**src/rtl/div_pkg.sv**
```systemverilog
// Shared types and constants for the iterative restoring divider.
// The FSM encoding and the default operand width live here.
package div_pkg;

  typedef enum logic [1:0] {
    IDLE = 2'd0,
    ITER = 2'd1,
    DONE = 2'd2
  } div_state_t;

  localparam int DIV_LAT = 32;
  localparam int CNT_W   = $clog2(DIV_LAT);

endpackage

```
**src/rtl/div_step.sv**
```systemverilog
// One radix-2 restoring step: shift in a dividend bit, trial-subtract the divisor.
// The shifted remainder is kept WIDTH+1 bits wide so divisors with the MSB set compare correctly.
module div_step #(
  parameter int WIDTH = 32
) (
  input  logic [WIDTH-1:0] i_rem,
  input  logic             i_dvd_msb,
  input  logic [WIDTH-1:0] i_dvs,
  output logic [WIDTH-1:0] o_rem,
  output logic             o_qbit
);

  logic [WIDTH:0] w_shift;
  logic [WIDTH:0] w_diff;

  assign w_shift = {i_rem, i_dvd_msb};
  assign w_diff  = w_shift - {1'b0, i_dvs};

  // Remainder is always below the divisor, so a borrow out of the extra bit means shift < divisor.
  assign o_qbit = ~w_diff[WIDTH];
  assign o_rem  = o_qbit ? w_diff[WIDTH-1:0] : w_shift[WIDTH-1:0];

endmodule

```
**src/rtl/div_unit.sv**
```systemverilog
// Iterative signed/unsigned 32-cycle restoring divider for DIV/DIVU.
// Quotient is returned on Lo and remainder on Hi, held while validIn stays high.
module div_unit
  import div_pkg::*;
#(
  parameter int WIDTH = DIV_LAT
) (
  input  logic             clk,
  input  logic             rst_n,
  input  logic             validIn,
  input  logic             sign,
  input  logic [WIDTH-1:0] SrcA,
  input  logic [WIDTH-1:0] SrcB,
  output logic             validOut,
  output logic             busy,
  output logic             divByZero,
  output logic [WIDTH-1:0] Hi,
  output logic [WIDTH-1:0] Lo
);

  localparam int            CW       = $clog2(WIDTH);
  localparam logic [CW-1:0] LAST_CNT = CW'(WIDTH - 1);

  div_state_t       r_state;
  div_state_t       w_next;
  logic [WIDTH-1:0] r_rem;
  logic [WIDTH-1:0] r_dvd;
  logic [WIDTH-1:0] r_dvs;
  logic [WIDTH-1:0] r_hi;
  logic [WIDTH-1:0] r_lo;
  logic [CW-1:0]    r_count;
  logic             r_neg_a;
  logic             r_neg_b;
  logic             r_dbz;

  logic             w_capture;
  logic             w_step;
  logic             w_last;
  logic             w_neg_a;
  logic             w_neg_b;
  logic             w_qbit;
  logic [WIDTH-1:0] w_abs_a;
  logic [WIDTH-1:0] w_abs_b;
  logic [WIDTH-1:0] w_rem_nxt;
  logic [WIDTH-1:0] w_q_fin;
  logic [WIDTH-1:0] w_lo_fix;
  logic [WIDTH-1:0] w_hi_fix;

  assign w_capture = (r_state == IDLE) && validIn;
  assign w_step    = (r_state == ITER) && validIn;
  assign w_last    = w_step && (r_count == LAST_CNT);

  assign w_neg_a = sign & SrcA[WIDTH-1];
  assign w_neg_b = sign & SrcB[WIDTH-1];
  assign w_abs_a = w_neg_a ? ('0 - SrcA) : SrcA;
  assign w_abs_b = w_neg_b ? ('0 - SrcB) : SrcB;

  div_step #(.WIDTH(WIDTH)) u_step (
    .i_rem     (r_rem),
    .i_dvd_msb (r_dvd[WIDTH-1]),
    .i_dvs     (r_dvs),
    .o_rem     (w_rem_nxt),
    .o_qbit    (w_qbit)
  );

  // Fixup works on the values produced by the final step, so the result lands on the same edge.
  assign w_q_fin  = {r_dvd[WIDTH-2:0], w_qbit};
  assign w_lo_fix = (r_neg_a ^ r_neg_b) ? ('0 - w_q_fin) : w_q_fin;
  assign w_hi_fix = r_neg_a ? ('0 - w_rem_nxt) : w_rem_nxt;

  always_ff @(posedge clk or negedge rst_n) begin
    if (!rst_n) begin
      r_state <= IDLE;
    end else begin
      r_state <= w_next;
    end
  end

  always_comb begin
    w_next = r_state;
    case (r_state)
      IDLE:    if (validIn) w_next = ITER;
      ITER: begin
        if (!validIn)    w_next = IDLE;
        else if (w_last) w_next = DONE;
      end
      DONE:    if (!validIn) w_next = IDLE;
      default: w_next = IDLE;
    endcase
  end

  always_comb begin
    validOut  = 1'b0;
    busy      = 1'b0;
    divByZero = 1'b0;
    case (r_state)
      ITER:    busy = 1'b1;
      DONE: begin
        validOut  = 1'b1;
        divByZero = r_dbz;
      end
      default: ;
    endcase
  end

  assign Hi = r_hi;
  assign Lo = r_lo;

  always_ff @(posedge clk or negedge rst_n) begin
    if (!rst_n) begin
      r_rem   <= '0;
      r_dvd   <= '0;
      r_dvs   <= '0;
      r_count <= '0;
      r_neg_a <= 1'b0;
      r_neg_b <= 1'b0;
      r_dbz   <= 1'b0;
      r_hi    <= '0;
      r_lo    <= '0;
    end else if (w_capture) begin
      r_rem   <= '0;
      r_dvd   <= w_abs_a;
      r_dvs   <= w_abs_b;
      r_count <= '0;
      r_neg_a <= w_neg_a;
      r_neg_b <= w_neg_b;
    end else if (w_step) begin
      r_rem   <= w_rem_nxt;
      r_dvd   <= {r_dvd[WIDTH-2:0], w_qbit};
      r_count <= r_count + 1'b1;
      if (w_last) begin
        r_lo  <= w_lo_fix;
        r_hi  <= w_hi_fix;
        r_dbz <= (r_dvs == '0);
      end
    end
  end

endmodule

```
**config.mk**
```make
export PLATFORM = ihp-sg13g2
export DESIGN_NAME = div_unit
export DESIGN_NICKNAME = d
export VERILOG_FILES = /design/src/rtl/div_pkg.sv /design/src/rtl/div_step.sv /design/src/rtl/div_unit.sv
export SDC_FILE = /design/constraint.sdc
export NUM_CORES = 1
export LEC_CHECK = 0
export ABC_AREA = 1
export BUFFER_PORTS_ARGS = -buffer_cell sg13g2_buf_2
export CAP_MARGIN = 10
export CORE_UTILIZATION = 41
export DETAILED_ROUTE_END_ITERATION = 16
export GPL_ROUTABILITY_DRIVEN = 0
export PLACE_DENSITY = 0.64
export SLEW_MARGIN = 30
export SYNTH_ARGS = -nofsm -noshare
export SYNTH_HDL_FRONTEND = slang
export SYNTH_SLANG_ARGS = --single-unit
```
**constraint.sdc**
```tcl
create_clock -name clk -period 4.15 [get_ports clk]
set_clock_uncertainty 0.05 [all_clocks]
set_input_delay 0.415 -clock clk [delete_from_list [all_inputs] [get_ports clk]]
set_output_delay 0.415 -clock clk [all_outputs]
set_load 0.1 [all_outputs]
```
# Yosys cells after proc, flatten, opt, wreduce, memory -nomap -nowiden
# Cells that the tools add are included.
word_totals:
  word_cells: 54
  register_bits: 170
  output_inout_bits: 67
  inputBits: 68
classes:
  bitwise_logic: 5
  muxes: 19
  n_reduce_logical: 8
  eq_ne: 6
  n_addsub: 6
ops:
  columns: ["op", "count"]
  rows:
  - ["two-way mux 32 bit", 9]
  - ["subtractor 1 x 32 -> 32 bit, first input constant", 4]
  - ["subtractor 33 x 32 -> 33 bit", 1]
  - ["logical NOT 32 bit", 1]
  - ["two-way mux 5 bit", 2]
  - ["two-way mux 2 bit", 4]
  - ["case mux 2 bit (3 select lines)", 1]
  - ["AND reduction 3 bit", 2]
  - ["adder 5 x 1 -> 5 bit, second input constant", 1]
  - ["== test 5 bit, second input constant", 1]
  - ["inequality test 2 bit, second input constant", 2]
  - ["logical AND 1 bit", 3]
  - ["two-way mux 1 bit", 3]
  - ["inequality test 3 bit, second input constant", 1]
  - ["bitwise AND 1 bit", 2]
  - ["== test 2 x 1 -> 1 bit, second input constant", 1]
  - ["== test 2 bit, second input constant", 1]
  - ["logical NOT 2 bit", 1]
  - ["NOT 1 bit", 2]
  - ["nonzero test 2 bit", 1]
  - ["XOR 1 bit", 1]

# Depth between registers and ports, before layout
# Gate-level depths: netlist of the first run.
logic_depth:
  ltp_word: 6
  ltp_mapped: 44
  mapped_depth_nobuf: 44

# By module
# Synthesis of the first run repeated with hierarchy kept, for this count alone.
hier_totals:
  hier_cells: 1466
  hier_area_um2: 20003.3
by_module_without_submodules:
  columns: ["module", "seq_area_each_um2", "n_inst", "cells_per_inst", "area_per_inst_um2"]
  rows:
  - ["div_unit", 8328.1, 1, 1114, 16694.3]
  - ["div_step", 0.0, 1, 352, 3309.0]

# Worst setup path before layout of the first run
# OpenSTA, ideal clock, no wires.
synth_path:
  path_type: "register to register"
  start: "register r_dvs[0]"
  end: "register r_hi[26], in the netlist Hi[26]"
  path_slack_ps: 614
  path_buffers: 2
  arrival_ps: 3363
  stages_incl_launch_ff: 39
  t_required_ps: 3976
  setup_time_ps: 124
  period_less_slack_ps: 3536
  path_cell_list: "dfrbpq_1 > inv_4 > nor2_2 > o21ai_1 > nand2_2 > nand2_2 > nand3_1 > nand2_2 > nand3_1 > nand2_2 > nand3_1 > nand2_2 > nand3_1 > nand2_2 > nand3_1 > nand2_2 > nand3_1 > nand2_2 > (+3 left out) > nand2_2 > nand2_2 > nand2_2 > nand2_2 > nand3_1 > nand2_2 > buf_8 > o21ai_1 > nand4_1 > nor3_2 > nand4_1 > nor3_2 > nand4_1 > nand2_2 > buf_8 > nand2_1 > xnor2_1 > a21oi_2"
synth_via:
  elab_chain_cells: 4
synth_rtl:
  columns: ["item", "line_no", "text"]
  rows:
  - ["start: declaration", "div_unit.sv:28", "logic [WIDTH-1:0] r_dvs;"]
  - ["start signal: assignment", "div_unit.sv:123", "r_dvs <= w_abs_b;"]
  - ["subtractor 33 x 32 -> 33 bit *", "div_step.sv:17", "assign w_diff = w_shift - {1'b0, i_dvs};"]
  - ["two-way mux 32 bit *", "div_step.sv:21", "assign o_rem = o_qbit ? w_diff[WIDTH-1:0] : w_shift[WIDTH-1:0];"]
  - ["subtractor 1 x 32 -> 32 bit", "div_unit.sv:69", "assign w_hi_fix = r_neg_a ? ('0 - w_rem_nxt) : w_rem_nxt;"]
  - ["two-way mux 32 bit *", "div_unit.sv:69", null]
  - ["end signal: assignment", "div_unit.sv:133", "r_hi <= w_hi_fix;"]
  - ["end: declaration", "div_unit.sv:29", "logic [WIDTH-1:0] r_hi;"]
# Mark *: on every way between the ends. The rest lies on a longest branch, timed or not.
# A chain may end at the register's enable or synchronous reset.

# Worst setup path after layout of the first run
layout_path:
  start: "register r_dvs[1]"
  end: "register r_hi[24], in the netlist Hi[24]"
# The elaborated chain is that of the path after synthesis.

==> metrics, run 1 <==
top routing layer used Metal4; WL per Instance approximately 24 um; Critical Path End Type flop; Worst-Skew Late Latency 0.37 ns; I/O Buffers approximately 130; Area contributors post-synth dfrbpq_1, xnor2_1, nor2_1; clock transition at the registers of the reported paths 0.03 ns; CTS root buffer buf_8; mapped cell area 19,900 um^2; Max VDD drop ~0.007 V; DRT iter0 DRCs about 450; RSZ-0062 raised after global routing yes; Yosys warnings 1; layout cell share with drive strength beyond 1 between 10% and 20%; Die Area 65,200 um^2; GR Overflow Total 0; DP Area between 20,000 and 25,000 um^2; CP Class flop to flop; CP Data Required Time about 4.4 ns; # diodes 0; vias about 10,000; hold buffer count at cts 0; tapcells inserted 0; Initial Util between 40% and 50%; Chip Height 255 um; Max stage delay on crit path between 0.15 and 0.2 ns; Worst Hold Class input pin to flop; Seq/Total Area, Yosys a little over two fifths; total CTS buffers about 50; share of the synthesized area in the top cell type a little over two fifths; Metal4 wire length 1.06 mm; Worst Path Max Fanout 7; worst hold margin about 0.17 ns; cell with the most instances after synthesis nor2_1; status complete, but fails checks; wl on Metal2 21.8 mm; htree depth 5; Final Max Slew Viols 0; Crit. Startpoint r_dvs[1]; Metal3 WL post-DR about 20 mm; ANT nets after route 0; #FFs+latches synth 170; Layout Cells excl Fill about 1,800; max frequency around 250 MHz; Leak roughly 1600 nW; routed vias/inst 5.74; Post-synth top flop dfrbpq_1; IO Count 135; DRC Markers 0; Layout area overhead 19.1%; CTS tree built; P per Cell Area between 200 and 300 nW/um^2; Pre-antenna DRT Iters 5; WP data arrival roughly 4.2 ns; max_slew headroom about 73%; number of global-route vias before repair between 10,000 and 15,000; row count 57; final hold vios 0; Yosys top cell by area dfrbpq_1; Finished Core Util 50.0%; first-pass GRT wire length between 60 and 70 mm; Core Region around 47,000 um^2; slowest stage cell on the critical path dfrbpq_2; max-fanout violation count 1; # placed instances between 1,500 and 2,000; failing checks max-fanout violations; CP Launch Type flop; clock period minus worst slack 4.02 ns; CTS sink count between 150 and 200; hpwl dp roughly 34 mm; pin count of the biggest net entering global routing 17; Setup-failing EPs final 0; Synth cell types 31; Slew @ Worst Pin 0.669 ns; Synth Area per Inst about 13 um^2; Total Nets Final between 1,500 and 2,000; commonest cells in the netlist nor2_1, nand2_1, inv_1; final wirelength ~43 mm; Critical R2R Launch r_dvs[1]; crit share post-route ~97%; Mapped Cells between 1,500 and 2,000; cell area after layout between 20,000 and 25,000 um^2; Critical Path Most Common Cell nand2_2; CTS Buffer Depth 3; Die X ~260 um; Total GRT Usage under 10%; Worst Hold Launch SrcB[31]; initial antenna violation count 0; MaxCap Viol Count 0; Synth Net Count 1,570
## cell type report
class | instances | area [um^2]
fill | 2890 | 23700
multi-input combinational | 1085 | 10100
sequential | 170 | 8330
timing repair buffer | 329 | 2690
clock buffer | 49 | 1500
inverter | 183 | 1010
clock inverter | 10 | 54.4
## path summary, 6_finish.rpt
path / endpoint / slack [ns] / cells after the start
setup / recovery: Hi[24] / 0.13 / 44
hold / removal: r_dvs[31] / 0.17 / 3
setup reg to reg: Hi[24] / 0.13 / 44
hold reg to reg: r_count[2] / 0.24 / 2
max in group asynchronous: r_dvs[9] / 2.71 / 6
min in group asynchronous: Lo[8] / 0.22 / 1
## flip-flops by register name, summed over array words and instances (netlist names)
| name | flops |
|---|---|
| r_dvs | 32 |
| r_rem | 32 |
| Lo | 32 |
| r_count | 5 |
| r_neg_a | 1 |
| r_dbz | 1 |
| r_neg_b | 1 |
| Hi | 32 |
| r_state | 2 |
| r_dvd | 32 |
## kinds of logic (layout without fill, tap and decap cells)
group,after synthesis,in the layout,synth area share (%)
compound gates,328,328,15.3
xor+xnor,144,144,10.5
buf+inv,247,571,7.63
flops,170,170,41.9
simple gates,613,613,24.7
## power by group
part	switching (mW)	internal [mW]
clock network	0.558	1.15
logic	1.23	0.820
registers	0.133	2.49
total	1.92	4.46
## worst max-delay path, delay by kind of cell (launching register included)
family                 cells  cell delay [ns]
and+or+nand+nor           34             2.70
DFF                        1             0.19
AOI/OAI and AO/OA          3             0.28
buffers and inverters      7             0.67
## metrics by stage
step                total power, mW  setup WS [ns]  setup TNS [ns]
floorplan                      3.98          0.614               0
global placement               4.56          0.247               0
detailed placement             4.58         0.0996               0
CTS                            6.30         0.0883               0
global route                   6.74         -0.240           -3.91
finish                         6.38          0.129               0
## layout by cell type (no fill, tap or decap), drive strengths merged
| master | n |
|---|---|
| or2 | 6 |
| and3 | 1 |
| nor2 | 229 |
| buf | 378 |
| a21o | 6 |
| nor4 | 6 |
| a21oi | 170 |
| nand2 | 243 |
| dfrbpq | 170 |
| xnor2 | 115 |
| and2 | 8 |
| o21ai | 142 |
| xor2 | 29 |
| a22oi | 8 |
| nand4 | 17 |
| nor3 | 15 |
| nor2b | 14 |
| inv | 193 |
| nand3b | 5 |
| nand3 | 50 |
| a221oi | 2 |
| nand2b | 19 |
## what timing repair did
action,CTS,global route
resized for setup,0,27
endpoints found under the setup margin,0,32
setup buffers,0,34
## metal layers
layer   track usage (%)  vias up
Metal5                0        -
Metal4           0.0465        0
Metal3             15.0      168
Metal2             20.1     4748
Metal1                -     5571
(Power assumes the default switching activity.)
==> inputs of run 2 (changes only) <==
- ABC_AREA: 1 -> not set
- PLACE_DENSITY: 0.64 -> 0.63
==> metrics, run 2 <==
final hold vios 0; Core Region about 59,000 um^2; Setup TNS Final 0 ns; Post-CTS Resized 0; max frequency roughly 260 MHz; commonest non-fill, non-tap cell in the layout nand2_1; Compound-Gate Fraction of Synth Area 15.7%; clock power share 26.0%; CTS tree built; Yosys warnings 1; Post-synth top flop dfrbpq_1; Worst Path Max Fanout 8; Metal3 WL post-DR 24.4 mm; FF/Latch Area approximately 8300 um^2; max_slew headroom between 80 and 90%; Worst-Skew Late Latency approximately 0.38 ns; pin count of the biggest net entering global routing 17; wl on Metal2 approximately 27 mm; hold buffer count at cts 0; commonest cells in the netlist nand2_1, o21ai_1, dfrbpq_1; Max VDD drop 0.00723 V; final setup margin 0.283 ns; combinational share of power between 30% and 40%; Die X ~280 um; P per Cell Area 253 nW/um^2; initial antenna violation count 0; DP Worst Slack about 0.28 ns; Leak ~2200 nW; Layout Cells excl Fill around 1,900; CP Launch Type flop; Layout area overhead 6.94%; GR Overflow Total 0; failing checks max-fanout violations; cell with the most instances after synthesis nand2_1; vias 12,500; cell area after layout around 26,000 um^2; Chip Height approximately 280 um; total CTS buffers 49; Setup-failing EPs final 0; #FFs+latches synth 170; multi-input logic area roughly 14,000 um^2; first-pass GRT wire length 82.1 mm; Max stage delay on crit path ~0.38 ns; CTS sink count 170; CTS root buffer buf_8; WL per Instance roughly 28 um; # diodes 0; routed vias/inst 6.46; max-fanout violation count 1; Seq/Total Area, Yosys 34.1%; clock period minus worst slack about 3.9 ns; Worst Hold Class input pin to flop; most frequent cells in the layout nand2_1, o21ai_1, dfrbpq_1; status complete, but fails checks; Synth cell types 37; MaxCap Viol Count 0; Critical Path End Type flop; Slew @ Worst Pin between 0.4 and 0.5 ns; sequential share of power approximately 40%; I/O Buffers between 100 and 150; ANT nets after route 0; Yosys top cell by area dfrbpq_1; slowest stage cell on the critical path a221oi_1; CP Data Required Time between 4 and 5 ns; CP Class flop to flop; Metal4 wire length between 1.5 and 2 mm; Total Nets Final ~2,000; DRC Markers 0; RSZ-0062 raised after global routing no; XOR/XNOR Fraction of Synth Area around a tenth; crit-path cells nor2b_2, a221oi_1, nor4_2, nor4_1, or4_1, a221oi_1, xnor2_1, buf_1, buf_1, buf_1, nor2_1, o21ai_1, nand4_1, or2_1, or4_1, or3_1, a221oi_1, mux2_1; DP Area around 25,000 um^2; Synth Net Count 1,892; CTS Buffer Depth 3; area share of and/or/nand/nor cells after synthesis between 20% and 30%; Pre-antenna DRT Iters 4; Final Max Slew Viols 0; final wirelength around 53 mm; sw frac 32.6%; hpwl dp roughly 43 mm; Synth Area per Inst approximately 13 um^2; layout cell share with drive strength beyond 1 between 10 and 15%; row count between 60 and 70; WP data arrival slightly above 4 ns; DRT iter0 DRCs roughly 760; tapcells inserted 0; clock transition at the registers of the reported paths roughly 0.030 ns; Mapped Cells between 1,500 and 2,000; Pint 4.45 mW; IO Count roughly 140; Area contributors post-synth dfrbpq_1, o21ai_1, nand2_1; number of global-route vias before repair around 12,000; Total GRT Usage under 10%; share of the synthesized area in the top cell type between 30% and 40%; # placed instances 1,873; Initial Util 41.4%; fraction of synthesized area in multiplexers 0.967%; mapped cell area ~24,000 um^2; Net Sw Power between 2 and 2.5 mW; combinational family with the most area after synthesis simple AND/OR/NAND/NOR gates; Die Area roughly 78,000 um^2; Filler cells around 3,700; crit share post-route between 90% and 100%; htree depth 5; top routing layer used Metal5
run 2: cell count changes after synthesis, moves of 46 or more:
cell and delta:
inv_1 -110, buf_1 +103, nor2_1 -96, o21ai_1 +94
a21oi_1 -84, nand2b_1 +46
run 2: cell families (layout without fill, tap and decap cells):
group           count (synthesis)  after routing
simple gates                  774            774
compound gates                392            392
buf+inv                       303            414
xor+xnor                      172            172
flops                         170            170
mux                            13             13
run 2: final cells by class:
type	instances	share of cell area, %
Inverter	73	1.54
Sequential cell	170	31.9
Clock inverter	10	0.209
Clock buffer	49	5.76
Timing Repair Buffer	282	8.77
Multi-Input combinational cell	1351	51.8
run 2: path summary, 6_finish.rpt:
check | slack (ns) | start | cells after the start | end
min | 0.19 | SrcB[31] | 3 | r_dvs[31]
max | 0.28 | r_dvs[0] | 18 | Hi[28]
min reg2reg | 0.23 | Lo[24] | 2 | Lo[24]
min in group asynchronous | 0.25 | rst_n | 1 | r_dvd[15]
max reg2reg | 0.28 | r_dvs[0] | 18 | Hi[28]
max in group asynchronous | 2.93 | rst_n | 4 | r_dvs[10]
run 2: timing repair:
action	4_1_cts	5_1_grt
setup buffers	0	3
setup endpoints to repair	0	1
endpoints found under the hold margin	0	0
run 2: metal layers:
layer	track usage, %	vias to the layer above
Metal1	-	6394
Metal2	21.3	5830
Metal3	14.9	267
Metal4	0.0777	5
Metal5	0	-
run 2: per-stage QoR:
| stage | utilization (%) | total power [mW] | hold WS [ns] |
|---|---|---|---|
| 3_5_place_dp | 41.6 | 4.86 | 0.225 |
| 5_1_grt | 44.3 | 6.94 | 0.174 |
| 4_1_cts | 44.3 | 6.60 | 0.166 |
| 2_1_floorplan | - | 4.49 | 0.220 |
| 3_3_place_gp | 41.6 | 4.84 | 0.223 |
| 6_report | 44.3 | 6.61 | 0.191 |
run 2: worst max-delay path, delay by kind of cell, from the launching register on:
family,cells,cell delay (ns)
xor+xnor,1,0.25
mux,1,0.12
compound gates,4,0.78
flops,1,0.25
buf+inv,3,0.55
simple gates,9,1.75
run 2: power groups by stage:
stage | Combinational [mW] | Clock, mW | Sequential, mW
after floorplan | 1.88 | 0 | 2.60
after detailed placement | 2.20 | 0 | 2.67
after global routing | 2.45 | 1.81 | 2.68
final | 2.23 | 1.72 | 2.65
after global placement | 2.17 | 0 | 2.66
after CTS | 2.21 | 1.74 | 2.65
==> inputs of run 3 (changes only) <==
- CORE_UTILIZATION: 41 -> 61
- PLACE_DENSITY: 0.63 -> 0.88
==> metrics, run 3 (synthesized netlist as in run 2, its figures left out) <==
Worst-Skew Late Latency ~0.37 ns; hold path depth 3; GR Util Metal4 0.630%; # diodes 0; WHS Endpoint r_dvs[31]; Filler cells 1,905; ANT nets after route 0; Crit. Startpoint r_dvs[0]; Setup-failing EPs final 0; layout cell share with drive strength beyond 1 between 10 and 15%; Metal4 wire length between 4 and 5 mm; Core Region roughly 40,000 um^2; WL per Instance ~27 um; Total GRT Usage about an eighth; Chip Height about 240 um; routing usage on Metal3 a little under a fifth; Leak 993 nW; slowest stage cell on the critical path a221oi_1; clock period minus worst slack 3.82 ns; DRT iter0 DRCs ~1,100; R2R Path End Hi[27]; Worst Hold Launch SrcB[31]; vias ~13,000; Layout Cells excl Fill 1,932; clock transition at the registers of the reported paths around 0.03 ns; IO Count 135; tapcells inserted 0; grt peak-use layer Metal2; final setup margin approximately 0.33 ns; DP Area roughly 25,000 um^2; Initial Util slightly above 60%; routed vias/inst around 6.9; CP Data Required Time about 4.4 ns; cell area after layout roughly 26,000 um^2; Total Nets Final 1,992; initial antenna violation count 0; GR Overflow Total 0; Layout area overhead 6.86%; Post-CTS Resized 0; final hold vios 0; CTS tree built; I/O Buffers around 130; commonest non-fill, non-tap cell in the layout nand2_1; failing checks max-fanout violations; R2R setup slack around 0.33 ns; Die X around 240 um; Worst Path Max Fanout 8; Final Max Slew Viols 0; Pre-antenna DRT Iters 5; status complete, but fails checks; most frequent cells in the layout nand2_1, o21ai_1, dfrbpq_1; CP Class flop to flop; final wirelength between 50 and 60 mm; RSZ-0062 raised after global routing no; R2R cell count 19; WP data arrival 4.02 ns; htree depth 5; CTS Buffer Depth 3; number of global-route vias before repair about 13,000; CTS sink count between 150 and 200; max frequency approximately 260 MHz; Metal2 usage approximately a third; Worst Hold Class input pin to flop; DP Worst Slack roughly 0.41 ns; first-pass GRT wire length 82.9 mm; Critical Path Most Common Cell buf_1; Die Area ~55,000 um^2; hold buffer count at cts 0; Max VDD drop 0.00442 V; post-CTS setup buffers 0; Slew @ Worst Pin 0.638 ns; Critical Path End Type flop; # placed instances 1,873; row count 52; CTS root buffer buf_8; Critical R2R Launch r_dvs[0]; hpwl dp between 40 and 50 mm; DRC Markers 0; pin count of the biggest net entering global routing 17; crit-path cells nor2b_2, a221oi_1, nor4_2, nor4_1, or4_1, a221oi_1, xnor2_1, buf_1, buf_1, buf_1, nor2_1, o21ai_1, nand4_1, or2_1, or4_1, buf_1, nor3_2, or3_1, nand3_1; max_slew headroom between 70% and 80%; crit share post-route 92.1%; Max stage delay on crit path approximately 0.35 ns; max-fanout violation count 1; Metal3 WL post-DR around 22 mm; CP Launch Type flop; total CTS buffers 49; MaxCap Viol Count 0; P per Cell Area 254 nW/um^2; Setup TNS Final 0 ns; wl on Metal2 about 26 mm
==> run 3: how the worst max path moves through the flow <==
stage | slack [ns] | depth (start not counted) | to
4_1_cts | 0.39 | 19 | Hi[25]
5_1_grt | 0.02 | 19 | Hi[25]
3_5_place_dp | 0.41 | 19 | Hi[25]
3_3_place_gp | 0.63 | 19 | Hi[25]
6_report | 0.33 | 19 | Hi[27]
2_1_floorplan | 1.13 | 21 | Hi[28]
==> run 3: power by group <==
part           internal [mW]  switching, mW  total (mW)
combinational          0.839           1.41        2.25
clock                   1.15          0.560        1.71
sequential              2.46          0.198        2.66
==> run 3: worst max-delay path, delay by kind of cell (launching register included) <==
| family | cells | cell delay, ns |
|---|---|---|
| flops | 1 | 0.23 |
| simple gates | 11 | 1.79 |
| xor+xnor | 1 | 0.21 |
| buf+inv | 4 | 0.81 |
| compound gates | 3 | 0.61 |
==> run 3: routing by layer <==
| metal | share of wire (%) | vias to the layer above |
|---|---|---|
| Metal1 | - | 6400 |
| Metal3 | 42 | 766 |
| Metal4 | 8.4 | 10 |
| Metal2 | 49 | 6078 |
| Metal5 | 0.11 | - |
==> run 3: area by class of cell <==
class | instances | area, um^2 | area share (%)
Clock inverter | 10 | 54.4 | 0.209
Clock buffer | 49 | 1500 | 5.77
Sequential cell | 170 | 8330 | 31.9
Timing Repair Buffer | 279 | 2270 | 8.70
Multi-Input combinational cell | 1351 | 13500 | 51.8
Inverter | 73 | 401 | 1.54
==> run 3: per-stage QoR <==
step | utilization [%] | hold WS (ns) | power [mW]
floorplan | - | 0.220 | 4.49
global placement | 62.5 | 0.222 | 4.76
detailed placement | 62.5 | 0.226 | 4.84
CTS | 66.4 | 0.172 | 6.57
global route | 66.4 | 0.181 | 6.91
finish | 66.4 | 0.199 | 6.62
